**src/rtl/scanline_prefetcher_if.sv**
```systemverilog
// scanline_prefetcher_if: host write port, pixel RAM bus and line buffer write port of the prefetcher
interface scanline_prefetcher_if #(
    parameter int ADDR_WIDTH = 20,
    parameter int DATA_WIDTH = 24,
    parameter int LB_ADDR_WIDTH = 10
);
    logic host_wr_req;
    logic [ADDR_WIDTH-1:0] host_wr_addr;
    logic [DATA_WIDTH-1:0] host_wr_data;
    logic host_wr_ack;
    logic [ADDR_WIDTH-1:0] mem_addr;
    logic mem_re;
    logic mem_we;
    logic [DATA_WIDTH-1:0] mem_wdata;
    logic [DATA_WIDTH-1:0] mem_rdata;
    logic lb_we;
    logic lb_bank;
    logic [LB_ADDR_WIDTH-1:0] lb_addr;
    logic [DATA_WIDTH-1:0] lb_data;
    modport master (
        input host_wr_req, host_wr_addr, host_wr_data, mem_rdata,
        output host_wr_ack, mem_addr, mem_re, mem_we, mem_wdata, lb_we, lb_bank, lb_addr, lb_data
    );
    modport slave (
        output host_wr_req, host_wr_addr, host_wr_data, mem_rdata,
        input host_wr_ack, mem_addr, mem_re, mem_we, mem_wdata, lb_we, lb_bank, lb_addr, lb_data
    );
endinterface

```
**src/rtl/scanline_prefetcher.sv**
```systemverilog
// scanline_prefetcher: counts video strobes and prefetches each active line into a ping-pong line buffer,
// sharing the single-port pixel RAM with host writes
module scanline_prefetcher #(
    parameter int LINE_PIXELS = 800,
    parameter int LINES = 720,
    parameter int VBLANK_LINES = 10,
    parameter int HOST_SLOT = 16,
    parameter int ADDR_WIDTH = 20,
    parameter int DATA_WIDTH = 24,
    parameter int LB_ADDR_WIDTH = 10
) (
    input logic pixel_clock,
    input logic reset,
    input logic video_vsync,
    input logic video_hsync,
    scanline_prefetcher_if.master bus,
    output logic fetch_busy,
    output logic underrun
);
    localparam int NW = $clog2(LINES + 1);
    localparam int SW = $clog2(HOST_SLOT);
    typedef enum logic [1:0] {IDLE, FETCH, DRAIN} state_t;
    state_t state_q, state_d;
    logic [15:0] hcnt_q, hcnt_d;
    logic [NW-1:0] n_q, n_d;
    logic [ADDR_WIDTH-1:0] base_q, base_d;
    logic [LB_ADDR_WIDTH-1:0] p_q, p_d, rd_p_q;
    logic [SW-1:0] slot_q, slot_d;
    logic rd_v_q, rd_bank_q, underrun_q;
    logic busy, trig, grant, re, gnt_o, re_o, lb_v;
    int tgt;
    always_comb begin
        busy = state_q != IDLE;
        // while a line is still in flight, the next trigger belongs to the following line
        tgt = 32'(n_q) + (busy ? 1 : 0);
        trig = video_hsync && !video_vsync && (32'(hcnt_q) + 1 == VBLANK_LINES + tgt) && tgt < LINES;
        grant = bus.host_wr_req && (state_q != FETCH || 32'(slot_q) >= HOST_SLOT - 1);
        re = state_q == FETCH && !grant && !trig && !video_vsync;
        state_d = state_q;
        hcnt_d = hcnt_q;
        n_d = n_q;
        base_d = base_q;
        p_d = p_q;
        slot_d = slot_q;
        if (video_vsync) begin
            state_d = IDLE;
            hcnt_d = '0;
            n_d = '0;
            base_d = '0;
        end else begin
            hcnt_d = video_hsync && hcnt_q != '1 ? hcnt_q + 1'b1 : hcnt_q;
            if (trig) begin
                base_d = busy ? base_q + ADDR_WIDTH'(LINE_PIXELS) : base_q;
                n_d = busy ? n_q + 1'b1 : n_q;
                state_d = FETCH;
                p_d = '0;
                slot_d = '0;
            end else if (state_q == FETCH) begin
                slot_d = grant ? '0 : 32'(slot_q) < HOST_SLOT - 1 ? slot_q + 1'b1 : slot_q;
                p_d = re ? p_q + 1'b1 : p_q;
                state_d = re && 32'(p_q) == LINE_PIXELS - 1 ? DRAIN : FETCH;
            end else if (state_q == DRAIN) begin
                state_d = IDLE;
                base_d = base_q + ADDR_WIDTH'(LINE_PIXELS);
                n_d = n_q + 1'b1;
            end
        end
    end
    always_ff @(posedge pixel_clock) begin
        if (reset) begin
            state_q <= IDLE;
            hcnt_q <= '0;
            n_q <= '0;
            base_q <= '0;
            p_q <= '0;
            slot_q <= '0;
            rd_v_q <= 1'b0;
            rd_p_q <= '0;
            rd_bank_q <= 1'b0;
            underrun_q <= 1'b0;
        end else begin
            state_q <= state_d;
            hcnt_q <= hcnt_d;
            n_q <= n_d;
            base_q <= base_d;
            p_q <= p_d;
            slot_q <= slot_d;
            rd_v_q <= re;
            rd_p_q <= p_q;
            rd_bank_q <= n_q[0];
            underrun_q <= trig && busy;
        end
    end
    // outputs are forced low during reset so a fetch caught mid-flight emits nothing further
    assign gnt_o = !reset && grant;
    assign re_o = !reset && re;
    assign lb_v = !reset && rd_v_q;
    assign bus.host_wr_ack = gnt_o;
    assign bus.mem_we = gnt_o;
    assign bus.mem_re = re_o;
    assign bus.mem_addr = gnt_o ? bus.host_wr_addr : re_o ? base_q + ADDR_WIDTH'(p_q) : '0;
    assign bus.mem_wdata = gnt_o ? bus.host_wr_data : '0;
    assign bus.lb_we = lb_v;
    assign bus.lb_bank = lb_v && rd_bank_q;
    assign bus.lb_addr = lb_v ? rd_p_q : '0;
    assign bus.lb_data = lb_v ? bus.mem_rdata : '0;
    assign fetch_busy = !reset && busy;
    assign underrun = !reset && underrun_q;
endmodule

```
**src/flat_wrapper.sv**
```systemverilog
// flat-port wrapper written by rule: the top's interface ports become plain ports
module scanline_prefetcher_flat 
#(
    parameter int LINE_PIXELS = 800,
    parameter int LINES = 720,
    parameter int VBLANK_LINES = 10,
    parameter int HOST_SLOT = 16,
    parameter int ADDR_WIDTH = 20,
    parameter int DATA_WIDTH = 24,
    parameter int LB_ADDR_WIDTH = 10
)
  (pixel_clock, reset, video_vsync, video_hsync, fetch_busy, underrun, bus_host_wr_req, bus_host_wr_addr, bus_host_wr_data, bus_mem_rdata, bus_host_wr_ack, bus_mem_addr, bus_mem_re, bus_mem_we, bus_mem_wdata, bus_lb_we, bus_lb_bank, bus_lb_addr, bus_lb_data);
  scanline_prefetcher_if #(.ADDR_WIDTH(ADDR_WIDTH), .DATA_WIDTH(DATA_WIDTH), .LB_ADDR_WIDTH(LB_ADDR_WIDTH)) bus_i ();
  input logic pixel_clock;
  input logic reset;
  input logic video_vsync;
  input logic video_hsync;
  output logic fetch_busy;
  output logic underrun;
  input wire logic [$bits(bus_i.host_wr_req)-1:0] bus_host_wr_req;
  input wire logic [$bits(bus_i.host_wr_addr)-1:0] bus_host_wr_addr;
  input wire logic [$bits(bus_i.host_wr_data)-1:0] bus_host_wr_data;
  input wire logic [$bits(bus_i.mem_rdata)-1:0] bus_mem_rdata;
  output wire logic [$bits(bus_i.host_wr_ack)-1:0] bus_host_wr_ack;
  output wire logic [$bits(bus_i.mem_addr)-1:0] bus_mem_addr;
  output wire logic [$bits(bus_i.mem_re)-1:0] bus_mem_re;
  output wire logic [$bits(bus_i.mem_we)-1:0] bus_mem_we;
  output wire logic [$bits(bus_i.mem_wdata)-1:0] bus_mem_wdata;
  output wire logic [$bits(bus_i.lb_we)-1:0] bus_lb_we;
  output wire logic [$bits(bus_i.lb_bank)-1:0] bus_lb_bank;
  output wire logic [$bits(bus_i.lb_addr)-1:0] bus_lb_addr;
  output wire logic [$bits(bus_i.lb_data)-1:0] bus_lb_data;
  assign bus_i.host_wr_req = bus_host_wr_req;
  assign bus_i.host_wr_addr = bus_host_wr_addr;
  assign bus_i.host_wr_data = bus_host_wr_data;
  assign bus_i.mem_rdata = bus_mem_rdata;
  assign bus_host_wr_ack = bus_i.host_wr_ack;
  assign bus_mem_addr = bus_i.mem_addr;
  assign bus_mem_re = bus_i.mem_re;
  assign bus_mem_we = bus_i.mem_we;
  assign bus_mem_wdata = bus_i.mem_wdata;
  assign bus_lb_we = bus_i.lb_we;
  assign bus_lb_bank = bus_i.lb_bank;
  assign bus_lb_addr = bus_i.lb_addr;
  assign bus_lb_data = bus_i.lb_data;
  scanline_prefetcher #(.LINE_PIXELS(LINE_PIXELS), .LINES(LINES), .VBLANK_LINES(VBLANK_LINES), .HOST_SLOT(HOST_SLOT), .ADDR_WIDTH(ADDR_WIDTH), .DATA_WIDTH(DATA_WIDTH), .LB_ADDR_WIDTH(LB_ADDR_WIDTH)) u_core (.pixel_clock(pixel_clock), .reset(reset), .video_vsync(video_vsync), .video_hsync(video_hsync), .bus(bus_i), .fetch_busy(fetch_busy), .underrun(underrun));
endmodule
```
**config.mk**
```make
export PLATFORM = ihp-sg13g2
export DESIGN_NAME = scanline_prefetcher_flat
export DESIGN_NICKNAME = d
export VERILOG_FILES = /design/src/rtl/scanline_prefetcher_if.sv /design/src/rtl/scanline_prefetcher.sv /design/src/flat_wrapper.sv
export SDC_FILE = /design/constraint.sdc
export NUM_CORES = 1
export LEC_CHECK = 0
export ABC_AREA = 1
export BUFFER_PORTS_ARGS = -buffer_cell sg13g2_buf_1
export CAP_MARGIN = 10
export CORE_MARGIN = 20
export CORE_UTILIZATION = 59
export DETAILED_ROUTE_END_ITERATION = 10
export PLACE_DENSITY = 0.88
export SYNTH_ARGS = -nofsm -noshare
export SYNTH_HDL_FRONTEND = slang
export SYNTH_SLANG_ARGS = --single-unit
```
**constraint.sdc**
```tcl
create_clock -name pixel_clock -period 4.2 [get_ports pixel_clock]
set_input_delay 0.21 -clock pixel_clock [delete_from_list [all_inputs] [get_ports pixel_clock]]
set_output_delay 0.21 -clock pixel_clock [all_outputs]
set_load 0.05 [all_outputs]
```
==> flow_summary.json, run 1 <==
{
  "failed_checks": "fanout limit",
  "antenna_cells": 0,
  "wl_metal2_mm": 10.7,
  "num_vias": 5184,
  "ys.flop_type": "dfrbpq_1",
  "holdCritPathClass": "in -> reg",
  "nWellTaps": 0,
  "wl_metal4_um": 510,
  "antenna_found_initial": 0,
  "finalMaxSlewViolations": 0,
  "seq_area_frac_synth": 0.363,
  "hold_ws_ns": 0.113,
  "cp-start-kind": "register",
  "dr.pass1.iters": 5,
  "die_height_um": 166,
  "maxCapViolCount": 0,
  "tightest_slew_ns": 0.260,
  "clockRootBuffer": "buf_4",
  "metal3_wirelength_mm": 8.40,
  "drc": 0,
  "power.switching_uw": 264,
  "gr-total-overflow": 0,
  "fin_setup_tns_ns": 0,
  "htreeDepth": 4,
  "drive_gt1_frac": 0.0412,
  "syn_area_um2": 9430,
  "final_hold_viol_count": 0,
  "skew_ns": 0.00245,
  "top_layer_used": "Metal5",
  "cts_tree": "done",
  "p_int_mw": 1.24,
  "setup_violations": 0,
  "viasPerCell": 5.08,
  "synth_seq_cells": 70,
  "final_antenna_net_count": 0,
  "ioPinCount": 158,
  "cts.sinks": 70,
  "vdd_drop_max_mv": 2.01,
  "power_density_nw_per_um2": 132,
  "synth.avg_cell_area_um2": 12.3,
  "die_area_um2": 27700,
  "fmax_mhz": 291,
  "swShare": 0.176,
  "core_area_um2": 15300,
  "grt_pass1_vias": 5322,
  "syn_to_final_growth_pct": 20.8,
  "power_frac_seq": 0.605,
  "worst_setup_hold_path_clk_slew_ns": 0.03,
  "cp-end-kind": "output port",
  "cts-resized-gates": 0,
  "initial_core_util": 0.618,
  "synth_largest_area_cell": "dfrbpq_1",
  "routedWlPerCell_um": 19.3,
  "layout_min_cycle_time_ns": 3.43,
  "ctsHoldBuffers": 0,
  "path_class": "reg -> out",
  "synth-warning-count": 1,
  "numCtsBuffers": 17,
  "finalNetCount": 1085,
  "stdcell_count": 1020,
  "synthTopCellsByCount": "nand2_1, nor2_1, inv_1",
  "numPortBuffers": 157,
  "syn_inst": 765,
  "p_leak_nw": 288,
  "die_w_um": 166,
  "rsz0062_at_grt": "false",
  "drt_first_iter_violations": 240,
  "crit_top_cell": "buf_1",
  "gp_congestion": 0.646,
  "cts_setup_buffers": 0,
  "synth.distinct_cells": 29,
  "netlist_top_cells_area": "dfrbpq_1, nand2_1, nor2_1",
  "maxSlewHeadroom": 0.896,
  "cpMaxStageDelayCell": "dfrbpq_1",
  "dpl-instance-area_um2": 11000,
  "p_clk_frac": 0.320,
  "status": "complete, but fails checks",
  "yosysMostFrequentCell": "nand2_1",
  "grt_pass1_wl_mm": 32.5,
  "drv_fanout": 1,
  "p_comb_frac": 0.075,
  "path_max_fanout": 8,
  "period_share": 0.817,
  "synth_top_area_frac": 0.363,
  "worstPathRequired_ns": 3.99,
  "insertion_delay_ns": 0.33,
  "slowest_delay_ns": 0.25,
  "grt.total_usage": 0.0983,
  "arrival_ns": 3.22,
  "clockBufferDepth": 2,
  "dp.cells": 993,
  "crit_path_cell_trace": "nand3_1, nor3_2, nand4_1, nor2_2, nand4_1, nor3_2, xor2_1, nor3_1, nand3_1, nand2_2, nor2_2, buf_1, buf_1, buf_1, nand2_1, nand2_1, buf_1",
  "rows": 32,
  "grt_max_degree": 17,
  "dp_hpwl_mm": 16.5,
  "wirelength_mm": 19.7,
  "fin_area_um2": 11400
}
## worst max-delay path, delay by kind of cell, from the launching register on
family	cells	cell delay, ns
and+or+nand+nor	12	1.75
buffers and inverters	4	0.67
xor gates and xnor gates	1	0.23
DFF	1	0.25
## area by class of cell
type	count	area, µm²
fillers	750	3870
clock buffers	17	392
flip-flops and latches	70	3430
multi-input cells	586	5210
clock inverters	10	54.4
inverters	76	415
tie cells	70	508
repair buffers	191	1390
## path summary, 6_finish.rpt
kind               startpoint           endpoint  slack, ns  cells past startpoint
max reg2reg  u_core.hcnt_q[0]      u_core.n_q[8]       1.40                     16
max          u_core.hcnt_q[0]   bus_mem_addr[16]       0.77                     17
min reg2reg     u_core.p_q[2]   u_core.rd_p_q[2]       0.31                      2
min               video_hsync  u_core.hcnt_q[14]       0.11                      3
## sequential cells by signal (all words and copies together) (netlist names)
signal,flops
u_core.base_q,15
u_core.hcnt_q,16
u_core.n_q,10
u_core.p_q,10
u_core.rd_bank_q,1
u_core.rd_p_q,10
u_core.rd_v_q,1
u_core.slot_q,4
u_core.state_q,2
u_core.underrun_q,1
## power by group through the flow
stage               sequential (mW)  combinational, mW  clock [mW]
floorplan                     0.918             0.0793           0
global placement              0.919              0.109           0
detailed placement            0.919              0.110           0
CTS                           0.909              0.111       0.494
global route                  0.909              0.122       0.525
finish                        0.909              0.112       0.481
## per-layer routing
layer	up-vias	track usage
Metal5	-	0
Metal4	4	0.00129
Metal3	82	0.149
Metal2	2216	0.255
Metal1	2882	-
## kinds of logic after synthesis
group	synth area share
and+or+nand+nor	0.401
buffers and inverters	0.0831
AOI/OAI and AO/OA	0.0702
DFF	0.363
xor gates and xnor gates	0.0815
other	0.000769
## layout by cell type (no fill, tap or decap)
master / n
tiehi: 70
nor2b_2: 1
nand3b_1: 1
buf_8: 16
a21oi_1: 43
nor2_2: 4
nor3_2: 3
dfrbpq_1: 70
nand4_1: 7
nand2_2: 11
and2_1: 1
nand3_1: 65
inv_2: 1
nand2b_1: 10
nor3_1: 18
xnor2_1: 39
nor2b_1: 67
buf_1: 191
and3_1: 1
inv_1: 85
o21ai_1: 22
nor2_1: 87
nand2_1: 185
nor4_1: 2
a21oi_2: 5
xor2_1: 14
buf_4: 1
## per-stage QoR
step,utilization,setup WS [ns],power (mW)
final,0.747,0.769,1.50
after floorplan,-,1.84,0.997
after detailed placement,0.717,1.16,1.03
after global placement,0.717,1.30,1.03
after global routing,0.747,0.393,1.56
after CTS,0.747,0.783,1.51
Power figures use the tool's default switching activity.
==> run 2, diff against run 1 <==
Settings changed: CORE_UTILIZATION 59 to 55, PLACE_DENSITY 0.88 to 0.83.
Clock period 4.2 ns to 3.3 ns, I/O delays scaled along.
==> flow_summary.json, run 2 (synthesis gave the netlist of run 1 again) <==
{
  "drt_first_iter_violations": 347,
  "die_area_um2": 29200,
  "initial_core_util": 0.579,
  "ctsHoldBuffers": 0,
  "metal2_usage": 0.239,
  "cts.sinks": 70,
  "worstPathRequired_ns": 3.13,
  "routedWlPerCell_um": 19.2,
  "path_class": "reg -> out",
  "maxCapViolCount": 0,
  "ioPinCount": 158,
  "period_share": 0.911,
  "finalNetCount": 1100,
  "numCtsBuffers": 17,
  "cts_tree": "done",
  "core_area_um2": 16300,
  "fillCellCount": 847,
  "fmax_mhz": 333,
  "worst_setup_hold_path_clk_slew_ns": 0.03,
  "maxSlewHeadroom": 0.888,
  "arrival_ns": 2.84,
  "rsz0062_at_grt": "false",
  "grt_pass1_wl_mm": 31.7,
  "num_vias": 5301,
  "reg.largest.list": "u_core.hcnt_q (16), u_core.base_q (15)",
  "failed_checks": "fanout limit",
  "stdcell_count": 1035,
  "final_hold_viol_count": 0,
  "drv_fanout": 1,
  "gr-total-overflow": 0,
  "drc": 0,
  "clockBufferDepth": 2,
  "tightest_slew_ns": 0.281,
  "grt_use_metal4": 0,
  "r2r_slack_ns": 0.58,
  "nWellTaps": 0,
  "vdd_drop_max_mv": 2.02,
  "wirelength_mm": 19.9,
  "setup_violations": 0,
  "htreeDepth": 4,
  "top_register": "u_core.hcnt_q",
  "largest_reg_flops": 16,
  "antenna_cells": 0,
  "final_cell_mix": "buf_1, nand2_1, nor2_1",
  "rows": 33,
  "final_antenna_net_count": 0,
  "dp_hpwl_mm": 16.5,
  "clockRootBuffer": "buf_4",
  "grt.total_usage": 0.0919,
  "die_height_um": 171,
  "fin_setup_tns_ns": 0,
  "dr.pass1.iters": 4,
  "viasPerCell": 5.12,
  "grt_pass1_vias": 5189,
  "numPortBuffers": 157,
  "die_w_um": 171,
  "syn_to_final_growth_pct": 22.2,
  "cp-end-kind": "output port",
  "holdCritPathClass": "in -> reg",
  "grt_max_degree": 17,
  "finalMaxSlewViolations": 0,
  "skew_ns": 0.00409,
  "layout_commonest_cell": "buf_1",
  "path_max_fanout": 7,
  "busiest_layer": "Metal2",
  "p_leak_nw": 342,
  "dp.cells": 994,
  "use_metal3": 0.140,
  "drive_gt1_frac": 0.0493,
  "power_density_nw_per_um2": 166,
  "status": "complete, but fails checks",
  "gp_congestion": 0.503,
  "insertion_delay_ns": 0.33,
  "antenna_found_initial": 0,
  "layout_min_cycle_time_ns": 3.01,
  "cp-start-kind": "register"
}
==> run 2: changes by cell type in the layout (fill, tap and decap cells not counted), sizes merged <==
cell,delta
buf,+15
==> run 2: final timing paths <==
path | startpoint | endpoint | depth (start not counted)
worst max-delay path | u_core.hcnt_q[0] | bus_mem_addr[6] | 16
worst min-delay path | video_hsync | u_core.hcnt_q[14] | 3
worst max register to register | u_core.hcnt_q[0] | u_core.n_q[8] | 21
worst min register to register | u_core.p_q[1] | u_core.p_q[1] | 2
==> run 2: metrics by stage <==
stage | util | setup WS, ns | hold WS [ns] | total power, mW | cell area, µm²
after floorplan | - | 0.985 | 0.278 | 1.27 | 9940
after global placement | 0.673 | 0.678 | 0.295 | 1.31 | 11000
after detailed placement | 0.673 | 0.534 | 0.298 | 1.31 | 11000
after CTS | 0.700 | 0.187 | 0.0463 | 1.93 | 11400
after global routing | 0.708 | 0.00229 | 0.0463 | 1.98 | 11500
final | 0.708 | 0.294 | 0.0535 | 1.92 | 11500
==> run 2: worst max-delay path, stage by stage, from the launching register on <==
cell,delay (ns)
dfrbpq_1,0.25
nand3_1,0.19
nor3_2,0.18
nand4_1,0.23
nor2_2,0.14
nand4_1,0.13
buf_2,0.11
nor3_2,0.13
xor2_1,0.23
nor3_1,0.09
nand3_1,0.11
nand2_2,0.13
nor2_2,0.13
buf_1,0.15
nand2_1,0.07
nand2_1,0.04
buf_1,0.22
==> run 2: what timing repair did <==
action	in CTS	in global routing
setup buffers	0	14
setup endpoints to repair	0	19
resized for setup	0	8
==> run 2: metal layers <==
layer	routed length, µm	vias up
Metal1	-	2919
Metal2	11100	2288
Metal3	8420	94
Metal4	406	0
Metal5	0	-
==> run 2: area by class of cell <==
type | instances | area, µm² | area share
clock inverters | 10 | 54.4 | 0.00472
inverters | 76 | 415 | 0.0360
multi-input cells | 586 | 5220 | 0.453
flip-flops and latches | 70 | 3430 | 0.297
tie cells | 70 | 508 | 0.0441
repair buffers | 206 | 1510 | 0.131
clock buffers | 17 | 392 | 0.0340
==> run 2: power by group <==
group | internal (mW) | switching (mW)
registers | 1.15 | 0.00338
clock network | 0.374 | 0.245
logic | 0.0479 | 0.0945
total | 1.58 | 0.343
==> run 3, diff against run 2 <==
Settings changed: CORE_MARGIN 20 to 25, CORE_UTILIZATION 55 to 30, PLACE_DENSITY 0.83 to unset.
==> flow_summary.json, run 3 (synthesis gave the netlist of run 1 again) <==
{
  "p_leak_nw": 1220,
  "layout_min_cycle_time_ns": 2.96,
  "tightest_slew_ns": 0.299,
  "utilization": 0.384,
  "gp_congestion": 0.606,
  "grt_max_degree": 17,
  "reg.largest.list": "u_core.hcnt_q (16), u_core.base_q (15)",
  "p_clk_frac": 0.444,
  "viasPerCell": 4.99,
  "holdCritPathClass": "in -> reg",
  "cp-start-kind": "register",
  "gr-total-overflow": 0,
  "maxCapViolCount": 0,
  "drv_fanout": 1,
  "power_density_nw_per_um2": 198,
  "multiInputGateArea_um2": 5210,
  "failed_checks": "fanout limit",
  "drt_first_iter_violations": 232,
  "setup_violations": 0,
  "clockBufferDepth": 2,
  "arrival_ns": 2.80,
  "initial_core_util": 0.307,
  "path_max_fanout": 8,
  "final_cell_mix": "buf_1, nand2_1, nor2_1",
  "cp-end-kind": "output port",
  "insertion_delay_ns": 0.30,
  "core_area_um2": 30700,
  "ioPinCount": 158,
  "numPortBuffers": 157,
  "layout_setup_ws_ns": 0.338,
  "grt.total_usage": 0.0539,
  "final_hold_viol_count": 0,
  "antenna_found_initial": 0,
  "fillCellCount": 2050,
  "cts_tree": "done",
  "finalNetCount": 1091,
  "largest_reg_flops": 16,
  "routedWlPerCell_um": 20.5,
  "final_antenna_net_count": 0,
  "fin_setup_tns_ns": 0,
  "cts-resized-gates": 0,
  "rows": 46,
  "maxSlewHeadroom": 0.881,
  "rsz0062_at_grt": "false",
  "period_share": 0.898,
  "layout_commonest_cell": "buf_1",
  "worst_setup_hold_path_clk_slew_ns": 0.03,
  "clockRootBuffer": "buf_8",
  "skew_ns": 0.0137,
  "grt_pass1_wl_mm": 32.6,
  "syn_to_final_growth_pct": 25.1,
  "drive_gt1_frac": 0.0409,
  "power.switching_uw": 401,
  "status": "complete, but fails checks",
  "drc": 0,
  "cts.sinks": 70,
  "die_height_um": 227,
  "dp_hpwl_mm": 17.7,
  "finalMaxSlewViolations": 0,
  "num_vias": 5121,
  "wirelength_mm": 21.1,
  "path_class": "reg -> out",
  "dr.pass1.iters": 4,
  "p_comb_frac": 0.061,
  "nWellTaps": 0,
  "worstPathRequired_ns": 3.13,
  "fmax_mhz": 338,
  "die_w_um": 227,
  "fin_total_pwr_mw": 2.34,
  "swShare": 0.171,
  "seqCellArea_um2": 3430,
  "numCtsBuffers": 17,
  "grt_pass1_vias": 5226,
  "vdd_drop_max_mv": 5.78,
  "p_int_mw": 1.94,
  "antenna_cells": 0,
  "die_area_um2": 51700,
  "dp_slack_ns": 0.572,
  "power_frac_seq": 0.496,
  "htreeDepth": 4,
  "top_register": "u_core.hcnt_q"
}
==> run 3: worst paths after layout <==
path | start | endpoint | slack (ns) | cells after the start
setup reg to reg | u_core.state_q[0] | u_core.base_q[19] | 0.56 | 20
hold reg to reg | u_core.p_q[3] | u_core.rd_p_q[3] | 0.32 | 1
hold / removal | reset | u_core.rd_bank_q | 0.06 | 2
setup / recovery | u_core.hcnt_q[0] | bus_mem_addr[2] | 0.34 | 17
==> run 3: metal layers <==
metal   part of all wire  vias to the layer above  global-route usage  wire length, µm
Metal5                 0                        -                   0                0
Metal4            0.0092                        0                   0              194
Metal3              0.42                       43              0.0822             8890
Metal2              0.57                     2179               0.140            12000
Metal1                 -                     2899                   -                -
==> run 3: critical path, cell delays in order, from the launching register on <==
cell and delay, ns:
dfrbpq_1 0.24, nand3_1 0.18, nor3_2 0.19, nand4_1 0.21
nor2_2 0.14, nand4_1 0.20, buf_1 0.12, xnor2_1 0.12
inv_1 0.08, nand3b_1 0.11, nor3_2 0.11, nand3_1 0.16
nand2_2 0.11, nor2_2 0.09, buf_1 0.14, nand2_1 0.06
nand2_1 0.05, buf_1 0.19
==> run 3: per-stage QoR <==
stage	instances	hold WS, ns	area (µm²)
detailed placement	992	0.317	10900
finish	1026	0.0587	11800
floorplan	834	0.278	9940
CTS	1019	0.0375	11800
global placement	992	0.309	10900
global route	1026	0.0338	11800
==> run 3: power by group through the flow <==
stage / clock, mW / combinational, mW / sequential (mW)
after floorplan: 0 / 0.101 / 1.17
after global placement: 0 / 0.140 / 1.17
after detailed placement: 0 / 0.141 / 1.17
after CTS: 1.06 / 0.142 / 1.16
after global routing: 1.09 / 0.157 / 1.16
final: 1.04 / 0.142 / 1.16
==> run 3: final cells by class <==
| class | count | share of cell area |
|---|---|---|
| Tie cell | 70 | 0.0431 |
| Clock buffer | 17 | 0.0635 |
| Inverter | 76 | 0.0352 |
| Timing Repair Buffer | 197 | 0.121 |
| Clock inverter | 10 | 0.00461 |
| Multi-Input combinational cell | 586 | 0.442 |
| Sequential cell | 70 | 0.291 |
==> run 3: what timing repair did <==
item	CTS	global route
setup buffers	0	7
hold buffers	0	0
setup endpoints to repair	0	15
